$ cat src/rtl/auto_counter_pkg.sv
// -----------------------------------------------------------------------------
// auto_counter_pkg
//   Shared types and default sizes for the auto-stopping counter bank.
//
//   ac_state_t  : per-channel control state (IDLE / RUN)
//   ac_mode_t   : completion behaviour latched at start (ONE_SHOT / PERIODIC)
//   AC_WIDTH    : default counter/limit width per channel
//   AC_CHANNELS : default number of channels
// -----------------------------------------------------------------------------
package auto_counter_pkg;

  localparam int AC_WIDTH    = 4;
  localparam int AC_CHANNELS = 2;

  typedef enum logic {
    IDLE = 1'b0,
    RUN  = 1'b1
  } ac_state_t;

  typedef enum logic {
    ONE_SHOT = 1'b0,
    PERIODIC = 1'b1
  } ac_mode_t;

  // Map the raw periodic input bit onto the mode enum.
  function automatic ac_mode_t ac_mode_of(input logic periodic);
    return periodic ? PERIODIC : ONE_SHOT;
  endfunction

endpackage

$ cat src/rtl/auto_counter_channel.sv
// -----------------------------------------------------------------------------
// auto_counter_channel
//   One auto-stopping counter. A start pulse latches limit/mode and counts
//   0..limit, one step per clock. On reaching the latched limit it pulses done
//   for one cycle and either stops (one-shot) or reloads to 0 (periodic).
//   abort returns to IDLE with the count frozen and no done.
//
// Parameters:
//   WIDTH    counter and limit width
// Ports:
//   clk      clock, all state on posedge
//   reset    synchronous active-high reset
//   start    start / restart pulse (re-latches limit and mode)
//   abort    stop without completion (wins over start and terminal)
//   periodic mode at start: 0 one-shot, 1 periodic
//   limit    terminal count, sampled at start
//   count    current count
//   busy     channel is in RUN
//   done     registered one-cycle completion pulse
// -----------------------------------------------------------------------------
module auto_counter_channel
  import auto_counter_pkg::*;
#(
  parameter int WIDTH = AC_WIDTH
) (
  input  logic             clk,
  input  logic             reset,
  input  logic             start,
  input  logic             abort,
  input  logic             periodic,
  input  logic [WIDTH-1:0] limit,
  output logic [WIDTH-1:0] count,
  output logic             busy,
  output logic             done
);

  // Configuration captured at start; ignored inputs during RUN live here.
  typedef struct packed {
    logic [WIDTH-1:0] limit;
    ac_mode_t         mode;
  } cfg_t;

  ac_state_t state, state_nxt;
  cfg_t      cfg_q;
  logic      load;   // start accepted: clear count, latch config
  logic      term;   // terminal count reached in RUN, no override
  logic      incr;   // ordinary count step
  logic      at_lim;

  assign at_lim = (count == cfg_q.limit);

  // State register
  always_ff @(posedge clk) begin
    if (reset) state <= IDLE;
    else       state <= state_nxt;
  end

  // Next-state and datapath control, priority abort > start > terminal > step
  always_comb begin
    state_nxt = state;
    load      = 1'b0;
    term      = 1'b0;
    incr      = 1'b0;
    case (state)
      IDLE: begin
        // abort alone in IDLE has no effect
        if (start) begin
          state_nxt = RUN;
          load      = 1'b1;
        end
      end
      RUN: begin
        if (abort) begin
          state_nxt = IDLE;
        end else if (start) begin
          load = 1'b1;
        end else if (at_lim) begin
          term = 1'b1;
          if (cfg_q.mode == ONE_SHOT) state_nxt = IDLE;
        end else begin
          incr = 1'b1;
        end
      end
      default: state_nxt = IDLE;
    endcase
  end

  // Outputs decoded from registered state
  always_comb begin
    busy = (state == RUN);
  end

  // Count, latched config and done pulse
  always_ff @(posedge clk) begin
    if (reset) begin
      count <= '0;
      cfg_q <= '{limit: '0, mode: ONE_SHOT};
      done  <= 1'b0;
    end else begin
      done <= term;
      if (load) begin
        count       <= '0;
        cfg_q.limit <= limit;
        cfg_q.mode  <= ac_mode_of(periodic);
      end else if (term) begin
        // one-shot holds at the limit; periodic reloads
        if (cfg_q.mode == PERIODIC) count <= '0;
      end else if (incr) begin
        // count never exceeds the latched limit, so this cannot wrap
        count <= count + WIDTH'(1);
      end
    end
  end

endmodule

$ cat src/rtl/auto_counter_bank.sv
// -----------------------------------------------------------------------------
// auto_counter_bank
//   CHANNELS independent auto-stopping counters plus a shared completion irq.
//
//   Optional feature macro: AUTO_COUNTER_IRQ_EN
//     defined   : per-channel sticky flags set by done, cleared by irq_clear
//                 (set wins); irq is the registered OR, rising one cycle
//                 after done.
//     undefined : no flags, irq tied 0, irq_clear ignored.
//
// Parameters:
//   WIDTH     counter/limit width per channel
//   CHANNELS  number of channels
// Ports:
//   clk, reset          clock, synchronous active-high reset
//   start/abort         per-channel start/restart and stop pulses
//   periodic            per-channel mode, sampled at start
//   limit               per-channel terminal count, channel i at [i*WIDTH +: WIDTH]
//   count               per-channel count, same packing as limit
//   busy, done          per-channel RUN status and completion pulse
//   irq, irq_clear      sticky completion interrupt and its clear
// -----------------------------------------------------------------------------
module auto_counter_bank
  import auto_counter_pkg::*;
#(
  parameter int WIDTH    = AC_WIDTH,
  parameter int CHANNELS = AC_CHANNELS
) (
  input  logic                      clk,
  input  logic                      reset,
  input  logic [CHANNELS-1:0]       start,
  input  logic [CHANNELS-1:0]       abort,
  input  logic [CHANNELS-1:0]       periodic,
  input  logic [CHANNELS*WIDTH-1:0] limit,
  output logic [CHANNELS*WIDTH-1:0] count,
  output logic [CHANNELS-1:0]       busy,
  output logic [CHANNELS-1:0]       done,
  output logic                      irq,
  input  logic                      irq_clear
);

  // Packed per-lane views; element i occupies bits [i*WIDTH +: WIDTH].
  logic [CHANNELS-1:0][WIDTH-1:0] lim_v;
  logic [CHANNELS-1:0][WIDTH-1:0] cnt_v;

  assign lim_v = limit;
  assign count = cnt_v;

  for (genvar g = 0; g < CHANNELS; g++) begin : g_ch
    auto_counter_channel #(
      .WIDTH(WIDTH)
    ) u_ch (
      .clk      (clk),
      .reset    (reset),
      .start    (start[g]),
      .abort    (abort[g]),
      .periodic (periodic[g]),
      .limit    (lim_v[g]),
      .count    (cnt_v[g]),
      .busy     (busy[g]),
      .done     (done[g])
    );
  end

`ifdef AUTO_COUNTER_IRQ_EN
  logic [CHANNELS-1:0] flags, flags_nxt;

  // Set has priority over clear when both land on the same cycle.
  always_comb begin
    flags_nxt = done | (flags & {CHANNELS{~irq_clear}});
  end

  // irq follows flags_nxt so it rises on the edge that first sees done.
  always_ff @(posedge clk) begin
    if (reset) begin
      flags <= '0;
      irq   <= 1'b0;
    end else begin
      flags <= flags_nxt;
      irq   <= |flags_nxt;
    end
  end
`else
  logic unused_irq_clear;
  assign unused_irq_clear = irq_clear;
  assign irq              = 1'b0;
`endif

endmodule

$ cat config.mk
export PLATFORM = ihp-sg13g2
export DESIGN_NAME = auto_counter_bank
export DESIGN_NICKNAME = d
export VERILOG_FILES = /design/src/rtl/auto_counter_pkg.sv /design/src/rtl/auto_counter_channel.sv /design/src/rtl/auto_counter_bank.sv
export SDC_FILE = /design/constraint.sdc
export NUM_CORES = 1
export LEC_CHECK = 0
export BUFFER_PORTS_ARGS = -buffer_cell sg13g2_buf_2
export CORE_ASPECT_RATIO = 1.2
export CORE_MARGIN = 35
export CORE_UTILIZATION = 25
export DETAILED_ROUTE_END_ITERATION = 7
export PLACE_DENSITY = 0.51
export SLEW_MARGIN = 25
export SYNTH_ARGS = -nofsm -noshare
export SYNTH_HDL_FRONTEND = slang
export SYNTH_SLANG_ARGS = --single-unit
$ cat constraint.sdc
create_clock -name clk -period 2.3 [get_ports clk]
set_clock_uncertainty 0.05 [all_clocks]
set_input_delay 0.46 -clock clk [delete_from_list [all_inputs] [get_ports clk]]
set_output_delay 0.46 -clock clk [all_outputs]
set_load 0.005 [all_outputs]
# Word level (Yosys, flattened, before mapping)

Index checks and enable logic that the tools add are counted.

Output and inout bits: 13
Bits in registers: 22

Muxes and demuxes: 40
Reduce and logical (&&, ||, !) cells: 6
Bitwise gates (word level): 2
Equality and inequality tests: 4
Add/subtract/negate cells: 2

Operators by type and width:

| kind                                                             | number |
|---|---|
| 1-bit two-way mux                                                | 30 |
| 4-bit two-way mux                                                | 6 |
| 4-bit by 1-bit adder with 4-bit output (second input constant)   | 2 |
| 4-bit == test                                                    | 2 |
| 1-bit case mux with 2 select lines                               | 4 |
| 2-bit by 1-bit != test with 1-bit output (second input constant) | 2 |
| 2-bit AND reduction                                              | 2 |
| 2-bit nonzero test                                               | 2 |
| 2-bit OR reduction                                               | 2 |
| 1-bit NOT                                                        | 2 |

# Depth between registers and ports, before layout

Gate-level depths: netlist of the first run.

Depth after elaboration: 7
Gate-level depth with buffers: 6
Depth with buffers taken out: 5

# Cells and area by module

A second synthesis of the first run with hierarchy kept.

Cell total of the unflattened synthesis: 140
Area, all modules: 2304.3 um^2

Modules (own cells, without submodules):

| module               | area an instance (um^2) | seq. area each (um^2) | times used | cells an instance |
|---|---|---|---|---|
| auto_counter_channel | 1144.9                  | 538.9                 | 2          | 69 |
| auto_counter_bank    | 14.5                    | 0.0                   | 1          | 2 |

# Least setup slack after synthesis of the first run

Ideal clock, no wire load.

Path type: input-to-reg
Start: input start[0]
End: register g_ch[0].u_ch.count[2]
Buffers on the path: 1
Setup time: 0.119 ns
Stages on the path: 6
Arrival: 1.003 ns
Slack: 1.129 ns
Path through: inv_1 a21oi_2 or2_1 buf_1 nor2_1 a21o_1

Longest elaborated chain between the ends: 5
Elaborated cells between the ends (all ways): 14
Those cells by class: eq/ne: 1; mux: 10; reduce/logical: 3

Ends and longest elaborated chain:

| what                                                                                                   | line                        | source |
|---|---|---|
| from (decl)                                                                                            | auto_counter_bank.sv:31     | `input logic [CHANNELS-1:0] start,` |
| 1-bit two-way mux                                                                                      | auto_counter_channel.sv:75  | `end else if (start) begin` |
| 1-bit two-way mux                                                                                      | auto_counter_channel.sv:73  | `if (abort) begin` |
| 1-bit two-way mux                                                                                      | auto_counter_channel.sv:64  | `case (state)` |
| 2-bit by 1-bit != test with 1-bit output (no source line) / 2-bit nonzero test (equally long branches) | --                          |  |
| 2-bit AND reduction (no source line)                                                                   | --                          |  |
| to (signal assigned)                                                                                   | auto_counter_channel.sv:110 | `count <= count + WIDTH'(1);` |
| to (decl)                                                                                              | auto_counter_channel.sv:32  | `output logic [WIDTH-1:0] count,` |

Several ways; a longest one is shown, not always the timed one.
A chain may end at the register's enable or synchronous reset.

# Worst setup path in the final report of the first run

Start: register g_ch[1].u_ch.count[1]
End: register g_ch[1].u_ch.count[0]

Longest elaborated chain between the ends: 7
Elaborated cells between the ends (all ways): 13
Those cells by class: eq/ne: 2; mux: 9; reduce/logical: 2

Ends and longest elaborated chain:

| what                                                                                                   | line                        | source |
|---|---|---|
| from (decl)                                                                                            | auto_counter_channel.sv:32  |  |
| from (signal assigned)                                                                                 | auto_counter_channel.sv:110 |  |
| 4-bit == test (*)                                                                                      | auto_counter_channel.sv:50  | `assign at_lim = (count == cfg_q.limit);` |
| 1-bit two-way mux                                                                                      | auto_counter_channel.sv:77  | `end else if (at_lim) begin` |
| 1-bit two-way mux                                                                                      | auto_counter_channel.sv:75  |  |
| 1-bit two-way mux                                                                                      | auto_counter_channel.sv:73  |  |
| 1-bit two-way mux                                                                                      | auto_counter_channel.sv:64  |  |
| 2-bit by 1-bit != test with 1-bit output (no source line) / 2-bit nonzero test (equally long branches) | --                          |  |
| 2-bit AND reduction (no source line)                                                                   | --                          |  |

Every way passes the cells marked *; elsewhere a longest branch is shown, timed or not.

==> results.md, run 1 <==
* Distinct cell type count of the synthesized netlist at 29
* Setup tns final at 0 ps
* CP Class: register to register
* Number of nets with antenna violations after routing at 0
* Clock Root Buffer: sg13g2_buf_4
* Via-per-instance ratio at 5.30
* Worst ir drop on vdd at 3230 µV
* Compound-Gate Fraction of Synth Area at 0.121
* Gate Count Post-Synth at 150
* Critical path's largest stage delay at 280 ps
* Number of global-route vias before repair at 1033
* Synth warn at 1
* Half-perimeter wire length of the detailed placement result at 3760 µm
* Number of nets at the end of the flow at 214
* Area of all placed cells without fillers at 2710 µm²
* Total of flip-flops plus latches after synthesis at 22
* Crit start category: register
* Sequential-to-total area share from yosys stat at 0.469
* Multiplexer share of the synthesized area at 0.0316
* Final core utilization at 0.304
* Series of cell instances along the critical path: xor2_1 -> or4_1 -> o21ai_1 -> and2_2 -> a21o_1
* Number of ports placed on the die boundary at 30
* Worst hold slack at 263 ps
* Maximum number of buffers from clock root to sink at 2
* Setup fix buffers added after clock tree synthesis at 0
* Syn_area_per_cell at 15.3 µm²
* Clock period minus final worst setup slack at 1150 ps
* WL/cell at 23.6 µm
* Synth-to-Final Area Change at 18.1%
* Wire length on Metal2 at 2490 µm
* CTS tree: done
* Clock Pin Slew Worst Setup and Hold Paths at 40 ps
* Number of max-capacitance violations reported at 0
* Commonest cells post-synth: sg13g2_dfrbpq_1, sg13g2_nand2_1, sg13g2_a21oi_1, sg13g2_nor3_1
* Metal4 wirelength from detailed routing at 28 µm
* Worst setup timing slack at the placement stage at 962 ps
* Number of antenna violations at the first check in global routing at 0
* Class of the tightest hold or removal check: register to register
* Setup repair after global routing missed its margin: no
* Timing-limited maximum frequency at 871 MHz
* Cts bufs inserted at 5
* Count of input and output buffers at 27
* Number of gates resized after CTS at 0
* Critical path's slowest cell: sg13g2_or4_1
* DRC Markers at 0
* Routed wire length on Metal3 at 2130 µm
* Area contributors post-synth: sg13g2_dfrbpq_1, sg13g2_nand2_1, sg13g2_a21oi_1, sg13g2_nor3_1, sg13g2_xor2_1
* Share of cells above drive strength 1 at 0.178
* Pins over their fanout limit at 0
* Area of the placeable core at 8920 µm²
* Number of tap cells added at floorplan at 0
* First-pass iteration count of the detailed router at 4
* Die outline height at 175 µm
* Startpoint of the lowest-slack hold path: g_ch[1].u_ch.cfg_q[3]
* Starting Density at 0.258
* DIE AREA at 27600 µm²
* Standard-cell rows at 27
* Static leakage power at 0.394 µW
* Final slew viol count at 0
* GRT Util Overall at 0.0237
* CP startpoint: g_ch[1].u_ch.count[1]
* Antenna diode instance count at 0
* Least setup slack across all paths after layout at 1150 ps
* Clock network latency to the later pin of the worst-skew pair at 190 ps
* Run status: complete, no violations
* Cts-stage hold buffer count at 0
* Slew margin rel. at 0.909
* Arrival time at the worst endpoint at 1180 ps
* Netlist area before placement at 2300 µm²
* Cell type group with the largest total delay on the critical path: simple AND/OR/NAND/NOR gates
* Power per Cell Area at 288 nW/µm²
* Combinational family with the most area after synthesis: simple AND/OR/NAND/NOR gates
* Required time of the critical path at 2330 ps
* Capturing element type of the critical path: register
* Global route overflow at 0
* Leading cell type by number of instances after synthesis: sg13g2_dfrbpq_1
* Global-route wire length before repair at 6860 µm
* Xor and xnor fraction of the mapped netlist area at 0.0505
* Cell area after placement at 2630 µm²
* Share of the cycle needed by the critical path after routing at 0.499
* Overall die width at 158 µm
* Via count at 1045
* Worst flop-to-flop path startpoint: g_ch[1].u_ch.count[1]
* H-tree depth at 2
* Simple-Gate Fraction of Synth Area at 0.266
* Actual transition at the worst max-transition pin at 228 ps
* CP max FO at 7
* Ys flop type: sg13g2_dfrbpq_1
* Wire length reported by the detailed router at 4650 µm
* Final hold violation count at 0
* Routability Congestion at 0.503
* Critical path buffer and inverter count at 0
* Library cell with the largest summed area after synthesis: sg13g2_dfrbpq_1
* Final count of negative-setup-slack endpoints at 0
* Detailed Route Iter0 Violations at 38
* Area share of the largest cell type after synthesis at 0.469
* Clock sink total at 22
* Pin count of the biggest net entering global routing at 9
-- metrics by stage --
| stage | cells | power, µW |
|---|---|---|
| 6_report | 197 | 780 |
| 5_1_grt | 197 | 816 |
| 4_1_cts | 197 | 793 |
| 3_5_place_dp | 190 | 617 |
| 3_3_place_gp | 190 | 617 |
| 2_1_floorplan | 171 | 597 |
-- state kept, by name, indices dropped and copies added (netlist names) --
signal,flops
g_ch.u_ch.count,8
g_ch.u_ch.busy,2
g_ch.u_ch.done,2
g_ch.u_ch.cfg_q,10
-- path summary, 6_finish.rpt --
check	end	slack, ps	cells after the start
setup / recovery	g_ch[1].u_ch.count[0]	1150	5
hold / removal	g_ch[1].u_ch.cfg_q[3]	260	2
setup reg to reg	g_ch[1].u_ch.count[0]	1150	5
hold reg to reg	g_ch[1].u_ch.cfg_q[3]	260	2
-- layout by cell type (no fill, tap or decap) --
master           netlist  layout
sg13g2_a21o_1          5       5
sg13g2_a21oi_1        12      12
sg13g2_a21oi_2         1       1
sg13g2_a221oi_1        1       1
sg13g2_a22oi_1         2       2
sg13g2_and2_1          2       2
sg13g2_and2_2          1       1
sg13g2_and3_1          2       2
sg13g2_buf_1           9       2
sg13g2_buf_2           0      27
sg13g2_buf_4           1       5
sg13g2_dfrbpq_1       22      22
sg13g2_inv_1           9      11
sg13g2_mux2_1          4       4
sg13g2_nand2_1        20      20
sg13g2_nand2b_1        6       6
sg13g2_nand3_1         5       5
sg13g2_nand4_1         2       2
sg13g2_nor2_1          2       2
sg13g2_nor2b_1         9       9
sg13g2_nor3_1         10      10
sg13g2_nor3_2          1       1
sg13g2_nor4_1          5       5
sg13g2_o21ai_1         6       6
sg13g2_or2_1           2       2
sg13g2_or4_1           1       1
sg13g2_tiehi           1      22
sg13g2_tielo           1       1
sg13g2_xnor2_1         2       2
sg13g2_xor2_1          6       6
-- logic make-up (layout without fill, tap and decap cells) --
logic type	after synthesis	in the layout
xor+xnor	8	8
mux	4	4
flops	22	22
other cells	2	23
simple gates	68	68
compound gates	27	27
buf+inv	19	45
-- power breakdown --
| group | total, µW | switching (µW) | internal (µW) |
|---|---|---|---|
| sequential | 540 | 7.24 | 532 |
| clock | 171 | 87.7 | 82.8 |
| combinational | 69.9 | 37.9 | 32.0 |
-- per-layer routing --
metal / GRT usage / up-vias / part of all wire
Metal5: 0 / - / 0
Metal4: 0 / 0 / 0.0060
Metal3: 0.0416 / 8 / 0.46
Metal2: 0.0541 / 441 / 0.54
Metal1: - / 596 / -
-- cell type report --
type	count	area (µm²)
sequential	22	1080
clock inverter	2	10.9
tie	23	167
clock buffer	5	72.6
inverter	9	49.0
fill	606	6200
timing repair buffer	29	259
multi-input combinational	107	1080
-- worst reg2reg max path, stage by stage, from the launching register on --
cell             delay [ps]
sg13g2_dfrbpq_1         240
sg13g2_xor2_1           130
sg13g2_or4_1            280
sg13g2_o21ai_1          110
sg13g2_and2_2           130
sg13g2_a21o_1           100
No activity file was read; power rests on OpenSTA's default activity.
==> inputs of run 2 (changes only) <==
--- a/config.mk
+++ b/config.mk
@@ -5,12 +5,13 @@
 export SDC_FILE = /design/constraint.sdc
 export NUM_CORES = 1
 export LEC_CHECK = 0
+export ABC_AREA = 1
 export BUFFER_PORTS_ARGS = -buffer_cell sg13g2_buf_2
 export CORE_ASPECT_RATIO = 1.2
 export CORE_MARGIN = 35
 export CORE_UTILIZATION = 25
 export DETAILED_ROUTE_END_ITERATION = 7
-export PLACE_DENSITY = 0.51
+export PLACE_DENSITY = 0.53
 export SLEW_MARGIN = 25
 export SYNTH_ARGS = -nofsm -noshare
 export SYNTH_HDL_FRONTEND = slang
==> constraint.sdc (replaced) <==
create_clock -name clk -period 1.03 [get_ports clk]
set_clock_uncertainty 0.05 [all_clocks]
set_input_delay 0.206 -clock clk [delete_from_list [all_inputs] [get_ports clk]]
set_output_delay 0.206 -clock clk [all_outputs]
set_load 0.005 [all_outputs]
==> results.md, run 2 <==
* Number of tap cells added at floorplan at 0
* Antenna diode instance count at 0
* Clock network latency to the later pin of the worst-skew pair at 190 ps
* CP Class: register to register
* Half-perimeter wire length of the detailed placement result at 4170 µm
* Ys flop type: sg13g2_dfrbpq_1
* Timing-limited maximum frequency at 954 MHz
* Clock network fraction of total power at 0.216
* Run status: finished, violations left
* Commonest cells post-synth: sg13g2_nand2_1, sg13g2_dfrbpq_1, sg13g2_nor2_1, sg13g2_a21oi_1, sg13g2_inv_1
* Slew margin rel. at 0.926
* Netlist area before placement at 2360 µm²
* Cts bufs inserted at 5
* Count of input and output buffers at 27
* Flop pwr share at 0.678
* Library cell with the largest summed area after synthesis: sg13g2_dfrbpq_1
* Worst ir drop on vdd at 4320 µV
* Number of max-capacitance violations reported at 0
* Pin count of the biggest net entering global routing at 7
* Power per Cell Area at 570 nW/µm²
* Distinct cell type count of the synthesized netlist at 20
* Routed wire length on Metal3 at 2260 µm
* Required time of the critical path at 1060 ps
* Total of flip-flops plus latches after synthesis at 22
* Sequential-to-total area share from yosys stat at 0.457
* Metal4 wirelength from detailed routing at 38 µm
* Placed instance count at 239
* CP max FO at 3
* Final hold violation count at 0
* Clock Root Buffer: sg13g2_buf_4
* Arrival time at the worst endpoint at 1080 ps
* DRC Markers at 0
* Share of cells above drive strength 1 at 0.322
* GRT Util Overall at 0.0245
* Clock Pin Slew Worst Setup and Hold Paths at 50 ps
* Combinational cell fraction of total power at 0.107
* Number of flip-flops under the largest register name at 10
* Detailed Route Iter0 Violations at 47
* Series of cell instances along the critical path: xnor2_1 -> nor2b_2 -> nand3_1 -> buf_1 -> nand3_1 -> nand2_1 -> nand2_1 -> nor2_1
* Maximum number of buffers from clock root to sink at 2
* Final slew viol count at 0
* Multi-input combinational cell area at 1140 µm²
* Critical path's slowest cell: sg13g2_dfrbpq_1
* Xor and xnor fraction of the mapped netlist area at 0.0493
* Sequential standard cell area at 1090 µm²
* First-pass iteration count of the detailed router at 4
* Wire length on Metal2 at 2840 µm
* Critical path's largest stage delay at 210 ps
* Class of the tightest hold or removal check: input pin to register
* Compound-Gate Fraction of Synth Area at 0.113
* Capturing element type of the critical path: register
* Area of the placeable core at 9010 µm²
* Number of antenna violations at the first check in global routing at 0
* Share of the cycle needed by the critical path after routing at 1.02
* Pins over their fanout limit at 0
* Least setup slack across all paths after layout at -18.6 ps
* Overall die width at 159 µm
* Biggest register: g_ch.u_ch.cfg_q
* Area contributors post-synth: sg13g2_dfrbpq_1, sg13g2_nand2_1, sg13g2_a21oi_1, sg13g2_nor2_1, sg13g2_xnor2_1
* H-tree depth at 2
* Global route overflow at 0
* Wire length reported by the detailed router at 5150 µm
* Internal power at 1470 µW
* Routability Congestion at 0.490
* Crit start category: register
* Die outline height at 176 µm
* Synth-to-Final Area Change at 34.0%
* DIE AREA at 28000 µm²
* CTS tree: done
* Number of nets with antenna violations after routing at 0
* Combinational family with the most area after synthesis: simple AND/OR/NAND/NOR gates
* Number of global-route vias before repair at 1213
* Syn_area_per_cell at 13.5 µm²
* Static leakage power at 0.374 µW
* Number of nets at the end of the flow at 275
* WL/cell at 20.0 µm
* Global-route wire length before repair at 7570 µm
* Final count of negative-setup-slack endpoints at 1
* Post-route non-filler standard cell count at 258
* Worst hold slack at 125 ps
* Via count at 1208
* Via-per-instance ratio at 4.68
* Clock period minus final worst setup slack at 1050 ps
* Most frequent cells in the layout: sg13g2_buf_1, sg13g2_buf_2, sg13g2_tiehi, sg13g2_nand2_1, sg13g2_nor2_1
* Synth warn at 1
* Standard-cell rows at 27
* Simple-Gate Fraction of Synth Area at 0.286
* Violations in the final reports: negative setup slack
* Gate Count Post-Synth at 175
* Starting Density at 0.261
* Net Sw Frac at 0.182
* Number of ports placed on the die boundary at 30
* Switching power at 328 µW
* Most frequent standard cell in the layout excluding fill and tap cells: sg13g2_buf_1
* Biggest regs: g_ch.u_ch.cfg_q: 10 flops, g_ch.u_ch.count: 8 flops
* Leading cell type by number of instances after synthesis: sg13g2_nand2_1
* Setup repair after global routing missed its margin: yes
* Fill cell total of the finished layout at 619
* Clock sink total at 22
* Actual transition at the worst max-transition pin at 185 ps
* Multiplexer share of the synthesized area at 0
* Area share of the largest cell type after synthesis at 0.457
[run 2: cell count changes after synthesis, moves of 7 or more]
| cell | change |
|---|---|
| sg13g2_inv_1 | +9 |
| sg13g2_nand2_1 | +10 |
| sg13g2_nor2b_1 | -8 |
| sg13g2_nor2_1 | +20 |
| sg13g2_nor3_1 | -7 |
| sg13g2_inv_2 | +8 |
| sg13g2_nand3_1 | +7 |
[run 2: cell families after synthesis]
group	Yosys count
simple gates	81
compound gates	29
buf+inv	33
flops	22
other cells	2
xor+xnor	8
[run 2: repair_timing]
item / in CTS / in global routing
gates resized for setup: 0 / 34
setup buffers: 0 / 12
hold buffers: 0 / 0
endpoints found under the setup margin: 0 / 9
[run 2: worst max-delay path, delay by kind of cell (launching register included)]
kind / cells / cell delay (ps)
simple gates: 6 / 460
flops: 1 / 210
xor+xnor: 1 / 110
buf+inv: 1 / 110
[run 2: path summary, 6_finish.rpt]
path                              start                    end  slack [ps]  cells past startpoint
hold reg to reg   g_ch[1].u_ch.cfg_q[2]  g_ch[1].u_ch.cfg_q[2]         250                      2
setup reg to reg  g_ch[0].u_ch.count[3]  g_ch[0].u_ch.count[1]         -20                      8
hold / removal                 limit[3]  g_ch[0].u_ch.cfg_q[4]         120                      3
setup / recovery  g_ch[0].u_ch.count[3]  g_ch[0].u_ch.count[1]         -20                      8
[run 2: stage by stage]
step           area, µm²  setup TNS, ps  total power, µW  setup slack [ps]   util
2_1_floorplan       2510              0             1340               105      -
3_3_place_gp        2870              0             1400              3.40  0.318
3_5_place_dp        2870              0             1400              9.24  0.318
4_1_cts             2950              0             1790              1.86  0.328
5_1_grt             3160           -450             1880             -89.6  0.350
6_report            3160          -18.6             1800             -18.6  0.350
[run 2: power by group through the flow]
| stage | clock network [µW] | registers [µW] | logic, µW |
|---|---|---|---|
| 2_1_floorplan | 0 | 1220 | 115 |
| 3_3_place_gp | 0 | 1230 | 174 |
| 3_5_place_dp | 0 | 1230 | 176 |
| 4_1_cts | 404 | 1210 | 176 |
| 5_1_grt | 442 | 1220 | 217 |
| 6_report | 388 | 1220 | 192 |
[run 2: cell type report]
type,instances,area share
Multi-Input combinational cell,118,0.361
Clock inverter,2,0.00345
Timing Repair Buffer,62,0.160
Tie cell,23,0.0528
Inverter,26,0.0534
Sequential cell,22,0.346
Clock buffer,5,0.0230
[run 2: metal layers]
layer	vias to the layer above	global-route usage	part of all wire
Metal5	-	0	0
Metal4	0	0	0.0074
Metal3	10	0.0419	0.44
Metal2	492	0.0579	0.55
Metal1	706	-	-
==> inputs of run 3 (changes only) <==
--- a/config.mk
+++ b/config.mk
@@ -9,9 +9,9 @@
 export BUFFER_PORTS_ARGS = -buffer_cell sg13g2_buf_2
 export CORE_ASPECT_RATIO = 1.2
 export CORE_MARGIN = 35
-export CORE_UTILIZATION = 25
+export CORE_UTILIZATION = 40
 export DETAILED_ROUTE_END_ITERATION = 7
-export PLACE_DENSITY = 0.53
+export PLACE_DENSITY = 0.73
 export SLEW_MARGIN = 25
 export SYNTH_ARGS = -nofsm -noshare
 export SYNTH_HDL_FRONTEND = slang
==> results.md, run 3 (synthesis results as in run 2) <==
* Run status: finished, violations left
* Violations in the final reports: negative setup slack
* Share of the cycle needed by the critical path after routing at 1.04
* Clock Pin Slew Worst Setup and Hold Paths at 50 ps
* Number of nets with antenna violations after routing at 0
* Final hold violation count at 0
* Biggest register: g_ch.u_ch.cfg_q
* Class of the tightest hold or removal check: input pin to register
* Worst hold slack at 127 ps
* Startpoint of the lowest-slack hold path: limit[1]
* Routability Congestion at 0.487
* Maximum number of buffers from clock root to sink at 2
* Required time of the critical path at 1050 ps
* Global route overflow at 0
* Final count of negative-setup-slack endpoints at 4
* Number of antenna violations at the first check in global routing at 0
* Detailed Route Iter0 Violations at 66
* Internal power at 1460 µW
* Arrival time at the worst endpoint at 1090 ps
* DIE AREA at 21600 µm²
* Standard-cell rows at 21
* Setup tns final at -73.8 ps
* Clock network latency to the later pin of the worst-skew pair at 190 ps
* Number of ports placed on the die boundary at 30
* Pin count of the biggest net entering global routing at 9
* Die outline height at 154 µm
* Hold Path Stages at 3
* Crit start category: register
* Fill cell total of the finished layout at 355
* Flop pwr share at 0.682
* Worst flop-to-flop path startpoint: g_ch[0].u_ch.count[1]
* Worst ir drop on vdd at 4570 µV
* Actual transition at the worst max-transition pin at 208 ps
* Final slew viol count at 0
* H-tree depth at 2
* Slew margin rel. at 0.917
* Least setup slack across all paths after layout at -38.9 ps
* Biggest regs: g_ch.u_ch.cfg_q: 10 flops, g_ch.u_ch.count: 8 flops
* R2R setup slack at -40 ps
* Final core utilization at 0.540
* CTS tree: done
* Power per Cell Area at 598 nW/µm²
* Most frequent cells in the layout: sg13g2_nand2_1, sg13g2_buf_2, sg13g2_nor2_1, sg13g2_tiehi, sg13g2_buf_1
* Capturing element type of the critical path: register
* Clock Root Buffer: sg13g2_buf_4
* Endpoint of the most critical register-to-register path: g_ch[0].u_ch.count[2]
* CP max FO at 3
* Pins over their fanout limit at 0
* Net Sw Frac at 0.179
* Via count at 1216
* Share of cells above drive strength 1 at 0.258
* R2r worst-path depth at 6
* Number of nets at the end of the flow at 261
* Cts-stage hold buffer count at 0
* Power Total at 1780 µW
* Timing-limited maximum frequency at 936 MHz
* Static leakage power at 0.164 µW
* Number of flip-flops under the largest register name at 10
* Wire length reported by the detailed router at 4890 µm
* Synth-to-Final Area Change at 26.6%
* GRT Util Overall at 0.0320
* Most frequent standard cell in the layout excluding fill and tap cells: sg13g2_nand2_1
* Number of tap cells added at floorplan at 0
* Clock period minus final worst setup slack at 1070 ps
* CP Class: register to register
* Count of input and output buffers at 27
* DRC Markers at 0
* Setup repair after global routing missed its margin: yes
* Starting Density at 0.427
* WL/cell at 20.1 µm
* Cts bufs inserted at 5
* Area of the placeable core at 5520 µm²
* Number of max-capacitance violations reported at 0
* Overall die width at 140 µm
* Half-perimeter wire length of the detailed placement result at 4050 µm
* Clock network fraction of total power at 0.214
* Combinational cell fraction of total power at 0.104
* Antenna diode instance count at 0
* Via-per-instance ratio at 4.98
* Endpoint, Worst Hold: g_ch[0].u_ch.cfg_q[2]
* Clock sink total at 22
* Switching power at 320 µW
* First-pass iteration count of the detailed router at 4
* Global-route wire length before repair at 7610 µm
* Number of global-route vias before repair at 1223
==> run 3: cell count changes in the layout (fill, tap and decap cells not counted), moves of 2 or more <==
cell,before,now
sg13g2_a21oi_1,15,17
sg13g2_a21oi_2,3,1
sg13g2_buf_1,34,20
sg13g2_dfrbpq_1,13,16
sg13g2_dfrbpq_2,9,6
sg13g2_inv_1,15,18
sg13g2_inv_2,12,10
sg13g2_nand2_1,21,29
sg13g2_nand2_2,11,3
sg13g2_nor2_1,17,22
sg13g2_nor2_2,6,1
==> run 3: power groups by stage <==
stage | Sequential, µW | Clock, µW | Combinational [µW]
global placement | 1230 | 0 | 168
floorplan | 1220 | 0 | 115
finish | 1220 | 382 | 185
detailed placement | 1230 | 0 | 173
CTS | 1210 | 397 | 177
global route | 1220 | 425 | 209
==> run 3: how the worst max path moves through the flow <==
stage,start,end
after global routing,g_ch[0].u_ch.cfg_q[3],g_ch[0].u_ch.count[2]
after CTS,g_ch[0].u_ch.cfg_q[2],g_ch[0].u_ch.count[2]
after floorplan,g_ch[0].u_ch.count[0],g_ch[0].u_ch.count[1]
after detailed placement,start[0],g_ch[0].u_ch.count[1]
final,g_ch[0].u_ch.count[1],g_ch[0].u_ch.count[2]
after global placement,start[0],g_ch[0].u_ch.count[1]
==> run 3: layer usage <==
metal	track usage	wire length (µm)
Metal2	0.0836	2890
Metal3	0.0480	1950
Metal4	0	48
Metal5	0	0
==> run 3: critical path, cell delays in order, from the launching register on <==
cell and delay (ps):
sg13g2_dfrbpq_1 200, sg13g2_xnor2_1 140, sg13g2_nor2b_2 170, sg13g2_nand3_1 120, sg13g2_nand3_1 110, sg13g2_nand2_1 80, sg13g2_a21oi_2 80
==> run 3: what timing repair did <==
| item | in CTS | in global routing |
|---|---|---|
| resized for setup | 5 | 8 |
| setup buffers | 1 | 3 |
| setup endpoints to repair | 4 | 10 |
| pin swaps | 2 | 4 |
==> run 3: cell type report <==
cell class	count	area (µm²)	area share
Clock buffer	5	72.6	0.0243
Clock inverter	2	10.9	0.00365
Inverter	26	160	0.0535
Multi-Input combinational cell	118	1090	0.364
Sequential cell	22	1090	0.365
Tie cell	23	167	0.0560
Timing Repair Buffer	48	399	0.134
==> run 3: stage by stage <==
stage	instances	setup WS, ps	area (µm²)
floorplan	196	105	2510
global placement	233	-7.94	2830
detailed placement	233	-44.0	2830
CTS	241	0.970	2930
global route	244	-83.3	2980
finish	244	-38.9	2980
